**src/rtl/cordic_pkg.sv**
```systemverilog
// Shared types, constants and the arctangent table for the rectangular-to-polar CORDIC.
// Angles are binary angle units, where a full turn equals 2^32 in the table.
package cordic_pkg;

    typedef enum logic [2:0] {
        IDLE,
        PRE,
        ITER,
        SCALE,
        DONE
    } state_e;

    localparam int KINV_Q16 = 39797;
    localparam int ITER_W   = 5;
    localparam int GUARD_W  = 2;

    localparam logic [31:0] ATAN_BAM32 [0:31] = '{
        32'd536870912, 32'd316933406, 32'd167458907, 32'd85004756,
        32'd42667331,  32'd21354465,  32'd10680862,  32'd5340245,
        32'd2670163,   32'd1335087,   32'd667544,    32'd333772,
        32'd166886,    32'd83443,     32'd41722,     32'd20861,
        32'd10430,     32'd5215,      32'd2608,      32'd1304,
        32'd652,       32'd326,       32'd163,       32'd81,
        32'd41,        32'd20,        32'd10,        32'd5,
        32'd3,         32'd1,         32'd1,         32'd0
    };

    // Table entry rescaled to ang_w bits, rounded to nearest.
    function automatic logic [31:0] atan_bam(input logic [ITER_W-1:0] i, input int ang_w);
        if (ang_w >= 32) begin
            return ATAN_BAM32[i];
        end
        return 32'(({1'b0, ATAN_BAM32[i]} + (33'd1 << (31 - ang_w))) >> (32 - ang_w));
    endfunction

endpackage

```
**src/rtl/cordic_stage.sv**
```systemverilog
// One combinational vectoring micro-rotation; the top reuses it for every iteration.
module cordic_stage
    import cordic_pkg::*;
#(
    parameter int DW    = 26,
    parameter int ANG_W = 16
) (
    input  logic signed [DW-1:0]     x_in,
    input  logic signed [DW-1:0]     y_in,
    input  logic        [ANG_W-1:0]  z_in,
    input  logic        [ITER_W-1:0] iter,
    output logic signed [DW-1:0]     x_out,
    output logic signed [DW-1:0]     y_out,
    output logic        [ANG_W-1:0]  z_out
);

    logic signed [DW-1:0] x_sh;
    logic signed [DW-1:0] y_sh;
    logic [ANG_W-1:0]     ang;

    always_comb begin
        x_sh = x_in >>> iter;
        y_sh = y_in >>> iter;
        ang  = ANG_W'(atan_bam(iter, ANG_W));
        if (y_in >= 0) begin
            x_out = x_in + y_sh;
            y_out = y_in - x_sh;
            z_out = z_in + ang;
        end else begin
            x_out = x_in - y_sh;
            y_out = y_in + x_sh;
            z_out = z_in - ang;
        end
    end

endmodule

```
**src/rtl/cordic_rect_to_polar.sv**
```systemverilog
// Iterative vectoring CORDIC: signed (x,y) to rounded magnitude and four-quadrant BAM angle.
//  state | meaning
//  IDLE  | waiting for a request, in_ready high
//  PRE   | quadrant fold, axis/zero angle override captured
//  ITER  | one micro-rotation per cycle, ITERS cycles
//  SCALE | gain compensation and saturation of magnitude
//  DONE  | result held until out_ready
module cordic_rect_to_polar
    import cordic_pkg::*;
#(
    parameter int WIDTH = 8,
    parameter int ANG_W = 16,
    parameter int ITERS = 12
) (
    input  logic                    clk,
    input  logic                    rst,
    input  logic                    in_valid,
    output logic                    in_ready,
    input  logic signed [WIDTH-1:0] x_in,
    input  logic signed [WIDTH-1:0] y_in,
    output logic                    out_valid,
    input  logic                    out_ready,
    output logic        [WIDTH:0]   r_out,
    output logic signed [ANG_W-1:0] theta_out,
    output logic                    busy
);

    // Fractional bits keep small-magnitude inputs accurate in angle.
    localparam int FRAC = ANG_W;
    localparam int DW   = WIDTH + GUARD_W + FRAC;
    localparam int RW   = WIDTH + 1;
    localparam int PW   = DW + 18;

    localparam logic [ANG_W-1:0]     ANG_90  = ANG_W'(1) << (ANG_W - 2);
    localparam logic [ANG_W-1:0]     ANG_180 = ANG_W'(1) << (ANG_W - 1);
    localparam logic signed [PW-1:0] KINV    = PW'(KINV_Q16);
    localparam logic signed [PW-1:0] HALF    = {{(PW-1){1'b0}}, 1'b1} << (15 + FRAC);
    localparam logic signed [PW-1:0] RMAX    = {{(PW-RW){1'b0}}, {RW{1'b1}}};

    state_e               state_q, state_d;
    logic [ITER_W-1:0]    cnt_q, cnt_d;
    logic signed [DW-1:0] x_q, x_d, y_q, y_d;
    logic [ANG_W-1:0]     z_q, z_d;
    logic                 ovr_q, ovr_d;
    logic [ANG_W-1:0]     ovr_ang_q, ovr_ang_d;
    logic [RW-1:0]        r_q, r_d;
    logic [ANG_W-1:0]     theta_q, theta_d;

    logic signed [DW-1:0] x_rot, y_rot;
    logic [ANG_W-1:0]     z_rot;
    logic signed [PW-1:0] x_ext, prod, rnd;
    logic                 last_iter;

    cordic_stage #(
        .DW    (DW),
        .ANG_W (ANG_W)
    ) u_stage (
        .x_in  (x_q),
        .y_in  (y_q),
        .z_in  (z_q),
        .iter  (cnt_q),
        .x_out (x_rot),
        .y_out (y_rot),
        .z_out (z_rot)
    );

    always_ff @(posedge clk or posedge rst) begin
        if (rst) begin
            state_q   <= IDLE;
            cnt_q     <= '0;
            x_q       <= '0;
            y_q       <= '0;
            z_q       <= '0;
            ovr_q     <= 1'b0;
            ovr_ang_q <= '0;
            r_q       <= '0;
            theta_q   <= '0;
        end else begin
            state_q   <= state_d;
            cnt_q     <= cnt_d;
            x_q       <= x_d;
            y_q       <= y_d;
            z_q       <= z_d;
            ovr_q     <= ovr_d;
            ovr_ang_q <= ovr_ang_d;
            r_q       <= r_d;
            theta_q   <= theta_d;
        end
    end

    assign last_iter = (cnt_q == ITER_W'(ITERS - 1));

    always_comb begin
        state_d = state_q;
        case (state_q)
            IDLE:    if (in_valid) state_d = PRE;
            PRE:     state_d = ITER;
            ITER:    if (last_iter) state_d = SCALE;
            SCALE:   state_d = DONE;
            DONE:    if (out_ready) state_d = IDLE;
            default: state_d = IDLE;
        endcase
    end

    always_comb begin
        cnt_d     = cnt_q;
        x_d       = x_q;
        y_d       = y_q;
        z_d       = z_q;
        ovr_d     = ovr_q;
        ovr_ang_d = ovr_ang_q;
        r_d       = r_q;
        theta_d   = theta_q;
        x_ext     = PW'(x_q);
        prod      = x_ext * KINV;
        rnd       = (prod + HALF) >>> (16 + FRAC);
        case (state_q)
            IDLE: begin
                if (in_valid) begin
                    x_d = {{GUARD_W{x_in[WIDTH-1]}}, x_in, {FRAC{1'b0}}};
                    y_d = {{GUARD_W{y_in[WIDTH-1]}}, y_in, {FRAC{1'b0}}};
                end
            end
            PRE: begin
                cnt_d     = '0;
                z_d       = '0;
                ovr_d     = 1'b0;
                ovr_ang_d = '0;
                if (x_q < 0) begin
                    if (y_q >= 0) begin
                        x_d = y_q;
                        y_d = -x_q;
                        z_d = ANG_90;
                    end else begin
                        x_d = -y_q;
                        y_d = x_q;
                        z_d = -ANG_90;
                    end
                end
                // Axis inputs (and zero) get an exact angle instead of the converged one.
                if (y_q == '0) begin
                    ovr_d     = 1'b1;
                    ovr_ang_d = (x_q < 0) ? ANG_180 : '0;
                end else if (x_q == '0) begin
                    ovr_d     = 1'b1;
                    ovr_ang_d = (y_q < 0) ? -ANG_90 : ANG_90;
                end
            end
            ITER: begin
                x_d   = x_rot;
                y_d   = y_rot;
                z_d   = z_rot;
                cnt_d = cnt_q + 1'b1;
            end
            SCALE: begin
                if (rnd < 0) begin
                    r_d = '0;
                end else if (rnd > RMAX) begin
                    r_d = '1;
                end else begin
                    r_d = rnd[RW-1:0];
                end
                theta_d = ovr_q ? ovr_ang_q : z_q;
            end
            default: ;
        endcase
    end

    always_comb begin
        in_ready  = (state_q == IDLE);
        busy      = (state_q != IDLE);
        out_valid = (state_q == DONE);
    end

    assign r_out     = r_q;
    assign theta_out = theta_q;

endmodule

```
**config.mk**
```make
export PLATFORM = ihp-sg13g2
export DESIGN_NAME = cordic_rect_to_polar
export DESIGN_NICKNAME = d
export VERILOG_FILES = /design/src/rtl/cordic_pkg.sv /design/src/rtl/cordic_stage.sv /design/src/rtl/cordic_rect_to_polar.sv
export SDC_FILE = /design/constraint.sdc
export NUM_CORES = 1
export LEC_CHECK = 0
export BUFFER_PORTS_ARGS = -buffer_cell sg13g2_buf_2
export CORE_ASPECT_RATIO = 0.9
export CORE_MARGIN = 24
export CORE_UTILIZATION = 45
export CTS_BUF_LIST = sg13g2_buf_8 sg13g2_buf_16
export CTS_CLUSTER_DIAMETER = 100
export DETAILED_ROUTE_END_ITERATION = 10
export HOLD_SLACK_MARGIN = 0.06
export PLACE_DENSITY = 0.67
export SETUP_SLACK_MARGIN = 0.05
export SYNTH_ARGS = -nofsm -noshare
export SYNTH_HDL_FRONTEND = slang
export SYNTH_SLANG_ARGS = --single-unit
```
**constraint.sdc**
```tcl
create_clock -name clk -period 8.7 [get_ports clk]
set_input_delay 0.87 -clock clk [delete_from_list [all_inputs] [get_ports clk]]
set_output_delay 0.87 -clock clk [all_outputs]
set_load 0.01 [all_outputs]
```
==> run summary, run 1 <==
The maximum single-stage delay on the critical path is 330 ps. Dividing the detail-routed wire length by the instance count gives 27.1 um. The number of hold violations in the final report is 0.

The net count after synthesis came out at 4153. For the worst setup path, the data required time is 8770 ps. The sum of overflow across all layers after global routing is 0. The remaining number of nets flagged by the antenna check after routing is 0. The number of antenna violations at the first check in global routing was 0.

The register bit count reported by yosys is 104. The count of clock tree sinks is 104. The total half-perimeter wirelength after legalization and detailed placement came out at 91300 um. The first-pass detailed-route iteration total came out at 5. After detailed routing, the number of remaining DRC violations is 0.

Adding up every negative setup slack in the final design gives 0 ps. Setup violations remaining at the end of the flow were counted as 0. The final count of pins violating max slew came to 0. After detailed routing, the total wire length is 110000 um. The overall die width came out at 392 um.

Counting distinct cell types in the post-synthesis netlist gives 43. The library cell with the highest instance count after synthesis is sg13g2_o21ai_1. The later-pin clock latency in the skew report came out at 240 ps. Compared with the post-synthesis result, the final layout area differs by -3.14%. The number of max-fanout violations in the final report is 1.

The site row count is 81. The DRC violation total after the first TritonRoute iteration came out at 1759. In the synthesized netlist, the cells that appear most often are sg13g2_o21ai_1 (496), sg13g2_xnor2_1 (483), sg13g2_nor2_1 (435). The portion of synthesized cell area occupied by the leading cell type came out at 14.6%. The final layout contains 4067 nets.

The number of max-cap violations came out at 0. The ratio of cells with drive above 1 in the final layout is 3.16%. Across the placement rows, the number of tap cells is 0. No sink is reached through more buffers than the 2 on the longest clock path. By instance count, the cell type seen most on the critical path is sg13g2_o21ai_1. Setup repair after global routing left no endpoint under its margin. The final weighted congestion in routability-driven placement is 0.543.

For this run, the top clock speed supported by timing is 176 MHz. The largest net degree at the start of global routing came out at 17. The worst setup path is captured at a flop. In this run the worst path has a maximum fanout of 8. The die covers 140000 um^2. At the pin with the least slew margin, the transition time is 553 ps. The post-CTS clock slew at the launch and capture registers of the worst setup and hold paths is 30 ps. The final reports fail on max-fanout violations. The maximum clock skew at final layout came out at 22.8 ps. The number of primary I/O pins is 48. Clock tree synthesis selected as its root buffer the cell sg13g2_buf_16.

Fill cells in the final layout number 6837. The count of input and output buffers is 47. The cell area after technology mapping is 47900 um^2. The total number of H-tree levels is 4. The path category of the worst min-delay check is flop to flop. In the finished design, the share of the clock period the worst path needs comes to 65.5%. In the routed layout, each cell is associated on average with a via count of 6.77. The clock tree from TritonCTS is done. After clock tree synthesis, the setup repair step added 0 buffers. Summing all flip-flop and latch instances after layout gives 5090 um^2. The area used by multi-input combinational logic is 36500 um^2.

The post-synthesis area per instance is 11.6 um^2. The flow ran to the end, but the final reports show violations. The number of CTS-inserted buffers came out at 17. The category of the worst setup path launch point is a flop. By area the synthesized netlist is led by sg13g2_xnor2_1 (15%), sg13g2_dfrbpq_1 (11%), sg13g2_o21ai_1 (9.4%), sg13g2_nor2_1 (6.6%), sg13g2_nand2_1 (6.4%).

The height of the die is 357 um. The time the worst path needs with I/O delays and setup came out at 5690 ps. The floorplan step defined a core boundary enclosing 105000 um^2. The total routing resource utilization after global routing is 9.87%. Synthesis produced a netlist whose cell count is 4133. The proportion of synthesized chip area in sequential cells came out at 10.6%. The dominant cell type by area after synthesis is sg13g2_xnor2_1. The highest-delay cell along the critical path is sg13g2_nand4_1. The total of warnings raised by yosys is 1. The fraction of the core area covered by cells at the end of the flow is 44.1%.

The data arrival time of the worst path is 5770 ps. The total of hold buffers inserted after clock tree synthesis came out at 0. The number of instances resized during post-cts repair is 0. The effective utilization at floorplan came out at 45.5%. The routed layout has 27426 vias.

By startpoint and endpoint, the worst setup path is classified as flop to flop. The most used flip-flop cell after synthesis is sg13g2_dfrbpq_1. The wire length of the first global-routing pass came out at 170000 um.

The relative slew slack came out at 77.9%. Hold timing on the final database bottoms out at a slack of 282 ps. The number of antenna diodes in the final layout is 0. The number of global-route vias before repair is 26190.
## state kept, by name, summed over array words and instances (netlist names)
signal     cells
x_q           26
y_q           26
theta_out     16
z_q           16
r_out          9
cnt_q          5
state_q        3
ovr_ang_q      2
ovr_q          1
## cell type report
cell class | count | area share [%]
multi-input combinational | 3368 | 78.8
sequential | 104 | 11.0
timing repair buffer | 425 | 6.84
clock buffer | 17 | 1.66
inverter | 131 | 1.58
clock inverter | 8 | 0.0939
## final timing paths
path	start	to	slack (ps)	depth (start not counted)
worst max-delay path	cnt_q[1]	x_q[25]	3010	34
worst min-delay path	theta_out[9]	theta_out[9]	280	2
worst max register to register	cnt_q[1]	x_q[25]	3010	34
worst min register to register	theta_out[9]	theta_out[9]	280	2
max in group asynchronous	rst	y_q[9]	6630	6
min in group asynchronous	rst	theta_out[15]	990	2
## worst max-delay path: cells and delay by family (launching register included)
family | cells | cell delay (ps)
and+or+nand+nor | 10 | 1790
AOI/OAI and AO/OA | 14 | 1630
buffers and inverters | 6 | 1210
muxes | 3 | 510
xor gates and xnor gates | 1 | 200
DFF | 1 | 180
## cells by family after synthesis
| group | share of synthesized area (%) |
|---|---|
| muxes | 8.65 |
| buffers and inverters | 13.0 |
| xor gates and xnor gates | 18.4 |
| AOI/OAI and AO/OA | 23.7 |
| DFF | 10.6 |
| and+or+nand+nor | 25.7 |
## layer usage
metal	global-route usage (%)	share of wire, %	routed length (um)
Metal2	22.2	47	51300
Metal3	17.4	48	52600
Metal4	0.274	5.1	5590
Metal5	0	0.18	198
## through the flow
| step | cell area, um^2 | setup slack [ps] | cells |
|---|---|---|---|
| after detailed placement | 45500 | 3210 | 4028 |
| after floorplan | 47900 | 4620 | 4133 |
| after global placement | 45500 | 3320 | 4028 |
| after global routing | 46400 | 2640 | 4053 |
| final | 46400 | 3010 | 4053 |
| after CTS | 46400 | 3140 | 4053 |
## placed cells by master, fill, tap and decap left out, types with 17 or more instances in the layout
cell type        Yosys  routed
sg13g2_buf_1       281     378
sg13g2_a221oi_1     95      95
sg13g2_nor2b_1      86      86
sg13g2_xnor2_1     483     483
sg13g2_nand3_1      98      98
sg13g2_a22oi_1     121     121
sg13g2_nand4_1      22      22
sg13g2_mux2_1      101     101
sg13g2_and3_1       25      25
sg13g2_mux4_1       59      59
sg13g2_nand3b_1     20      20
sg13g2_dfrbpq_1    104     104
sg13g2_a21o_1       91      91
sg13g2_buf_2       138      47
sg13g2_a21oi_1     306     306
sg13g2_o21ai_1     496     496
sg13g2_or2_1        42      42
sg13g2_and2_1       76      76
sg13g2_nor3_1       75      75
sg13g2_inv_1       124     132
sg13g2_nor2_1      435     435
sg13g2_nand2b_1    111     111
sg13g2_buf_16        9      17
sg13g2_xor2_1      123     123
sg13g2_nand2_1     422     422
Power of run 1 is left out: the tool's default activity adds up to more than one toggle a clock period on the data nets, which glitch-free logic cannot reach.
==> run 2: changes to the inputs <==
PLACE_DENSITY = 0.7   (was 0.67)
clock period = 4.9 ns   (was 8.7 ns; I/O delays follow)
==> run summary, run 2 (synthesis results as in run 1) <==
The largest registers in the layout are x_q x26, y_q x26. The H-tree was split into 4 levels. The tap cell count is 0. The sequential cell area in the final layout came out at 5100 um^2. The final route contains 28033 vias.

The number of buffers and inverters on the critical path came out at 5. The ratio of cells with drive above 1 in the final layout is 5.20%. The first global-routing pass estimated 171000 um of wire.

In this design, the critical path's most frequently occurring cell is sg13g2_o21ai_1. The average wire per cell in the routed design is 26.5 um. The relative area change from synthesis to final layout came out at -0.618%.

The flow ran to the end, but the final reports show violations. The first-pass detailed-route iteration total came out at 5. The overall die width is 392 um. The effective utilization at floorplan came out at 45.5%. The maximum single-stage delay on the critical path is 290 ps. The total half-perimeter wirelength after legalization and detailed placement came out at 91100 um. At the worst endpoint, the arrival time is 4720 ps.

The count of input and output buffers is 47. In this run, post-CTS hold repair placed 0 buffers. The category of the worst setup path launch point is a flop.

The number of antenna violations at the first check in global routing came out at 0. The count of clock tree sinks is 104. The largest net degree at the start of global routing came out at 17. Based on the critical path, the design can be clocked at up to 216 MHz. The post-CTS clock slew at the launch and capture registers of the worst setup and hold paths came out at 30 ps.

The detailed-route vias per instance came out at 6.72. In this run the standard cell core region covers 105000 um^2. After global routing the overflow that remains totals 0. The worst setup path is captured at a flop.

The site row count is 81. The final count of pins violating max slew was 0. The final standard cell area without fillers came out at 47600 um^2. Counting tap cells, the placed design contains a total of 4079 instances. The number of remaining DRC errors came out at 0. The final non-filler cell total came out at 4174. The relative slew slack is 76.5%. The remaining number of nets flagged by the antenna check after routing came out at 0.

Setup repair after global routing could not meet its margin everywhere. Data on the critical path is required at its endpoint by 4980 ps. The height of the die came out at 357 um. The path category of the worst min-delay check is flop to flop. The tree is rooted in a sg13g2_buf_16. Counting the buffers created by CTS gives 17. The maximum fanout along the worst path came out at 7. The cell family with the largest share of critical-path delay is compound AO/OA/AOI/OAI gates. The setup path with the least slack is of type flop to flop. The repair_antennas step left the layout with diodes totalling 0. The number of hold violations in the final report came to 0. The slew at the pin closest to its max-slew limit came out at 589 ps. The filler cells instantiated in the layout total 6676. TritonCTS built the clock tree. The maximum clock skew at final layout came out at 9.83 ps. The buffer depth of the longest clock path came out at 2. The number of global-route vias before repair is 26774. The number of primary I/O pins is 48.

Dividing the final minimum period by the clock period gives 94.7%. The top cell types in the final layout, fill and taps aside, are sg13g2_o21ai_1 (496), sg13g2_xnor2_1 (483), sg13g2_nor2_1 (434). The time the worst path needs with I/O delays and setup came out at 4640 ps. The final reports fail on max-fanout violations. The number of max-cap violations came out at 0. The slowest stage of the critical path belongs to the cell sg13g2_nand3_1. Global routing used 9.86% of the available tracks. At the later pin of the worst-skew pair, clock insertion delay measures 230 ps.

In this run, the number of DRC markers left after iteration 0 of detailed routing was 1929. The final weighted congestion in routability-driven placement is 0.539. The total setup violations reported at the end of the flow came out at 0. The total wirelength of the detailed-routed design is 111000 um. The number of max-fanout violations in the final report came to 1. The number of nets in the layout came out at 4188. The leading cell type in the layout, fill and taps excluded is sg13g2_o21ai_1. The die outline area came out at 140000 um^2.

The cell area after placement is 46100 um^2. The area used by multi-input combinational logic came out at 36600 um^2.
-- run 2: cell types whose count changed in the layout (fill, tap and decap cells not counted), sizes merged --
cell,delta
buf,+121
-- run 2: repair_timing --
action / 4_1_cts / 5_1_grt
setup endpoints to repair: 0 / 16
setup buffers: 0 / 70
gates resized for setup: 0 / 40
hold endpoints to repair: 0 / 0
-- run 2: metal layers --
metal	routed length [um]	global-route usage [%]	share of wire, %
Metal2	52100	22.4	47
Metal3	52100	17.2	47
Metal4	5860	0.211	5.3
Metal5	773	0.136	0.70
-- run 2: area by class of cell --
type / instances / area share (%)
Timing Repair Buffer: 546 / 9.11
Inverter: 131 / 1.54
Multi-Input combinational cell: 3368 / 76.9
Clock inverter: 8 / 0.0915
Clock buffer: 17 / 1.62
Sequential cell: 104 / 10.7
-- run 2: final timing paths --
path	startpoint	endpoint	slack (ps)	cells after the start
max	cnt_q[2]	x_q[25]	260	33
min in group asynchronous	rst	r_out[3]	510	2
min reg2reg	theta_out[15]	theta_out[15]	280	2
max in group asynchronous	rst	y_q[2]	3570	5
min	theta_out[15]	theta_out[15]	280	2
max reg2reg	cnt_q[2]	x_q[25]	260	33
-- run 2: worst register-to-register path: cells and delay by family (launching register included) --
family / cells / stage delay [ps]
flops: 1 / 270
buf+inv: 5 / 630
mux: 2 / 360
simple gates: 12 / 1620
compound gates: 14 / 1620
-- run 2: per-stage QoR --
step / worst slack, ps / util [%] / setup TNS (ps) / hold WS [ps]
CTS: 91.2 / 44.6 / 0 / 283
floorplan: 823 / - / 0 / 263
global route: -7.71 / 45.2 / -7.71 / 294
finish: 261 / 45.2 / 0 / 281
global placement: 229 / 43.8 / 0 / 272
detailed placement: 112 / 43.8 / 0 / 275
Power of run 2 is left out for the same reason.
==> run 3: changes to the inputs <==
PLACE_DENSITY = unset   (was 0.7)
PLACE_DENSITY_LB_ADDON = 0.2   (was unset)
==> run summary, run 3 (synthesis results as in run 1) <==
The die outline area came out at 140000 um^2. Clock tree synthesis selected as its root buffer the cell sg13g2_buf_16. The buffer depth of the longest clock path came out at 2. The pre-antenna-repair detailed-routing pass consisted of 5 iterations. The number of nets in the layout is 4183. The detailed-route vias per instance came out at 6.61. The final weighted congestion in routability-driven placement came out at 0.507.

The routed layout has 27542 vias. Compared with the post-synthesis result, the final layout area differs by -0.876%. Setup repair after global routing left no endpoint under its margin. The part of the cycle the worst path needs is 93.6%.

The post-CTS clock slew at the launch and capture registers of the worst setup and hold paths came out at 30 ps. The setup path with the least slack is of type flop to flop. The number of max-cap violations came out at 0.

On the critical path, the stage with the largest delay is an instance of sg13g2_mux4_1. The worst setup path is launched from a flop. The total overflow left after global routing is 0. The HPWL after detailed placement is 95900 um. The height of the die came out at 357 um. The tap cell count is 0. 0 antenna diodes ended up in the layout. The number of CTS-inserted buffers is 17.

The number of global-route vias before repair is 26890. Along the worst path, the maximum fanout reaches 8. The time the worst path needs with I/O delays and setup is 4590 ps. The area of the core is 105000 um^2.

The largest registers in the layout are x_q x26, y_q x26. The site row count is 81. The final reports fail on max-fanout violations. The count of clock tree sinks is 104. The data required time of the worst path is 5000 ps.

The number of hold violations in the final report came out at 0. The wire length of the first global-routing pass is 176000 um. The average wire per cell in the routed design came out at 27.6 um. For this run, the total global-route usage over all layers was measured as 10.3%. The leading cell type in the layout, fill and taps excluded is sg13g2_o21ai_1. The maximum single-stage delay on the critical path is 310 ps.

The number of buffers and inverters on the critical path came out at 5. At the worst endpoint, the arrival time is 4690 ps. In the layout the commonest cells are sg13g2_o21ai_1 (496), sg13g2_xnor2_1 (483), sg13g2_nor2_1 (434). The number of max-fanout violations in the final report came out at 1.

The type of destination of the critical path is a flop. The worst hold path begins at theta_out[14]. In this run the critical register-to-register path is launched from cnt_q[0]. The slew at the pin closest to its max-slew limit came out at 550 ps. The overall die width came out at 392 um.

Tracing the worst setup path back leads to its startpoint at cnt_q[0]. After routing, the total negative slack on setup checks comes to 0 ps. The number of antenna violations at the first check in global routing came out at 0. The maximum clock skew at final layout is 22.8 ps. The total length of routed Metal3 wires is 56500 um.

Entering global routing, the biggest net connects 17 pins. The tightest min-delay check is of the flop to flop type. The final count of pins violating max slew is 0. The total setup violations reported at the end of the flow came out at 0.

The effective utilization at floorplan is 45.5%. The number of remaining DRC errors is 0. The run finished, with violations left. The later-pin clock latency in the skew report is 240 ps. The number of primary I/O pins is 48.

The H-tree generated during clock tree synthesis spans 4 levels. The total of hold buffers inserted after clock tree synthesis came out at 0. The detailed-routed wire length on Metal4 is 4720 um. Once detail routing completed, the nets flagged for antenna violations numbered 0. The clock tree from TritonCTS is done.

The ratio of cells with drive above 1 in the final layout is 4.85%. Wires add up to 115000 um. Grouping stages by cell kind, the critical path spends the most delay in compound AO/OA/AOI/OAI gates.

The count of input and output buffers came out at 47. The relative slew slack came out at 78.1%. The DRC violation total after the first TritonRoute iteration is 1674.

The cell occurring most often along the worst timing path is sg13g2_o21ai_1. The wire length the detailed router placed on Metal2 came out at 53600 um. Static timing analysis puts the maximum clock frequency at 218 MHz.
==> run 3: final timing paths <==
check,end,depth (start not counted),slack [ps]
setup reg to reg,y_q[25],33,310
hold reg to reg,theta_out[14],2,280
setup / recovery,y_q[25],33,310
max in group asynchronous,y_q[0],7,3140
hold / removal,theta_out[14],2,280
min in group asynchronous,theta_out[13],3,740
==> run 3: per-layer routing <==
| layer | global-route usage (%) | share of wire (%) | vias to the layer above |
|---|---|---|---|
| Metal5 | 0 | 0.063 | - |
| Metal4 | 0.0872 | 4.1 | 11 |
| Metal3 | 18.8 | 49 | 733 |
| Metal2 | 22.7 | 47 | 12715 |
| Metal1 | - | - | 14083 |
==> run 3: final cells by class <==
cell class / instances / area, um^2
multi-input combinational: 3368 / 36600
timing repair buffer: 541 / 4220
clock inverter: 8 / 43.5
inverter: 131 / 740
fill: 6866 / 57800
sequential: 104 / 5100
clock buffer: 17 / 771
==> run 3: stage by stage <==
step	cell area (um^2)	cells	utilization (%)	worst slack, ps	hold WS, ps
3_3_place_gp	46100	4087	43.8	245	272
5_1_grt	47400	4169	45.1	17.3	285
4_1_cts	46900	4112	44.6	108	284
6_report	47400	4169	45.1	312	282
2_1_floorplan	47900	4133	-	823	263
3_5_place_dp	46100	4087	43.8	140	275
==> run 3: worst register-to-register path: cells and delay by family, from the launching register on <==
family / cells / stage delay [ps]
mux: 1 / 310
buf+inv: 5 / 680
xor+xnor: 2 / 260
flops: 1 / 210
simple gates: 9 / 930
compound gates: 16 / 2060
==> run 3: what timing repair did <==
item / in CTS / in global routing
endpoints found under the setup margin: 0 / 13
gates resized for setup: 0 / 28
setup buffers: 0 / 57
Power of run 3 is left out for the same reason.
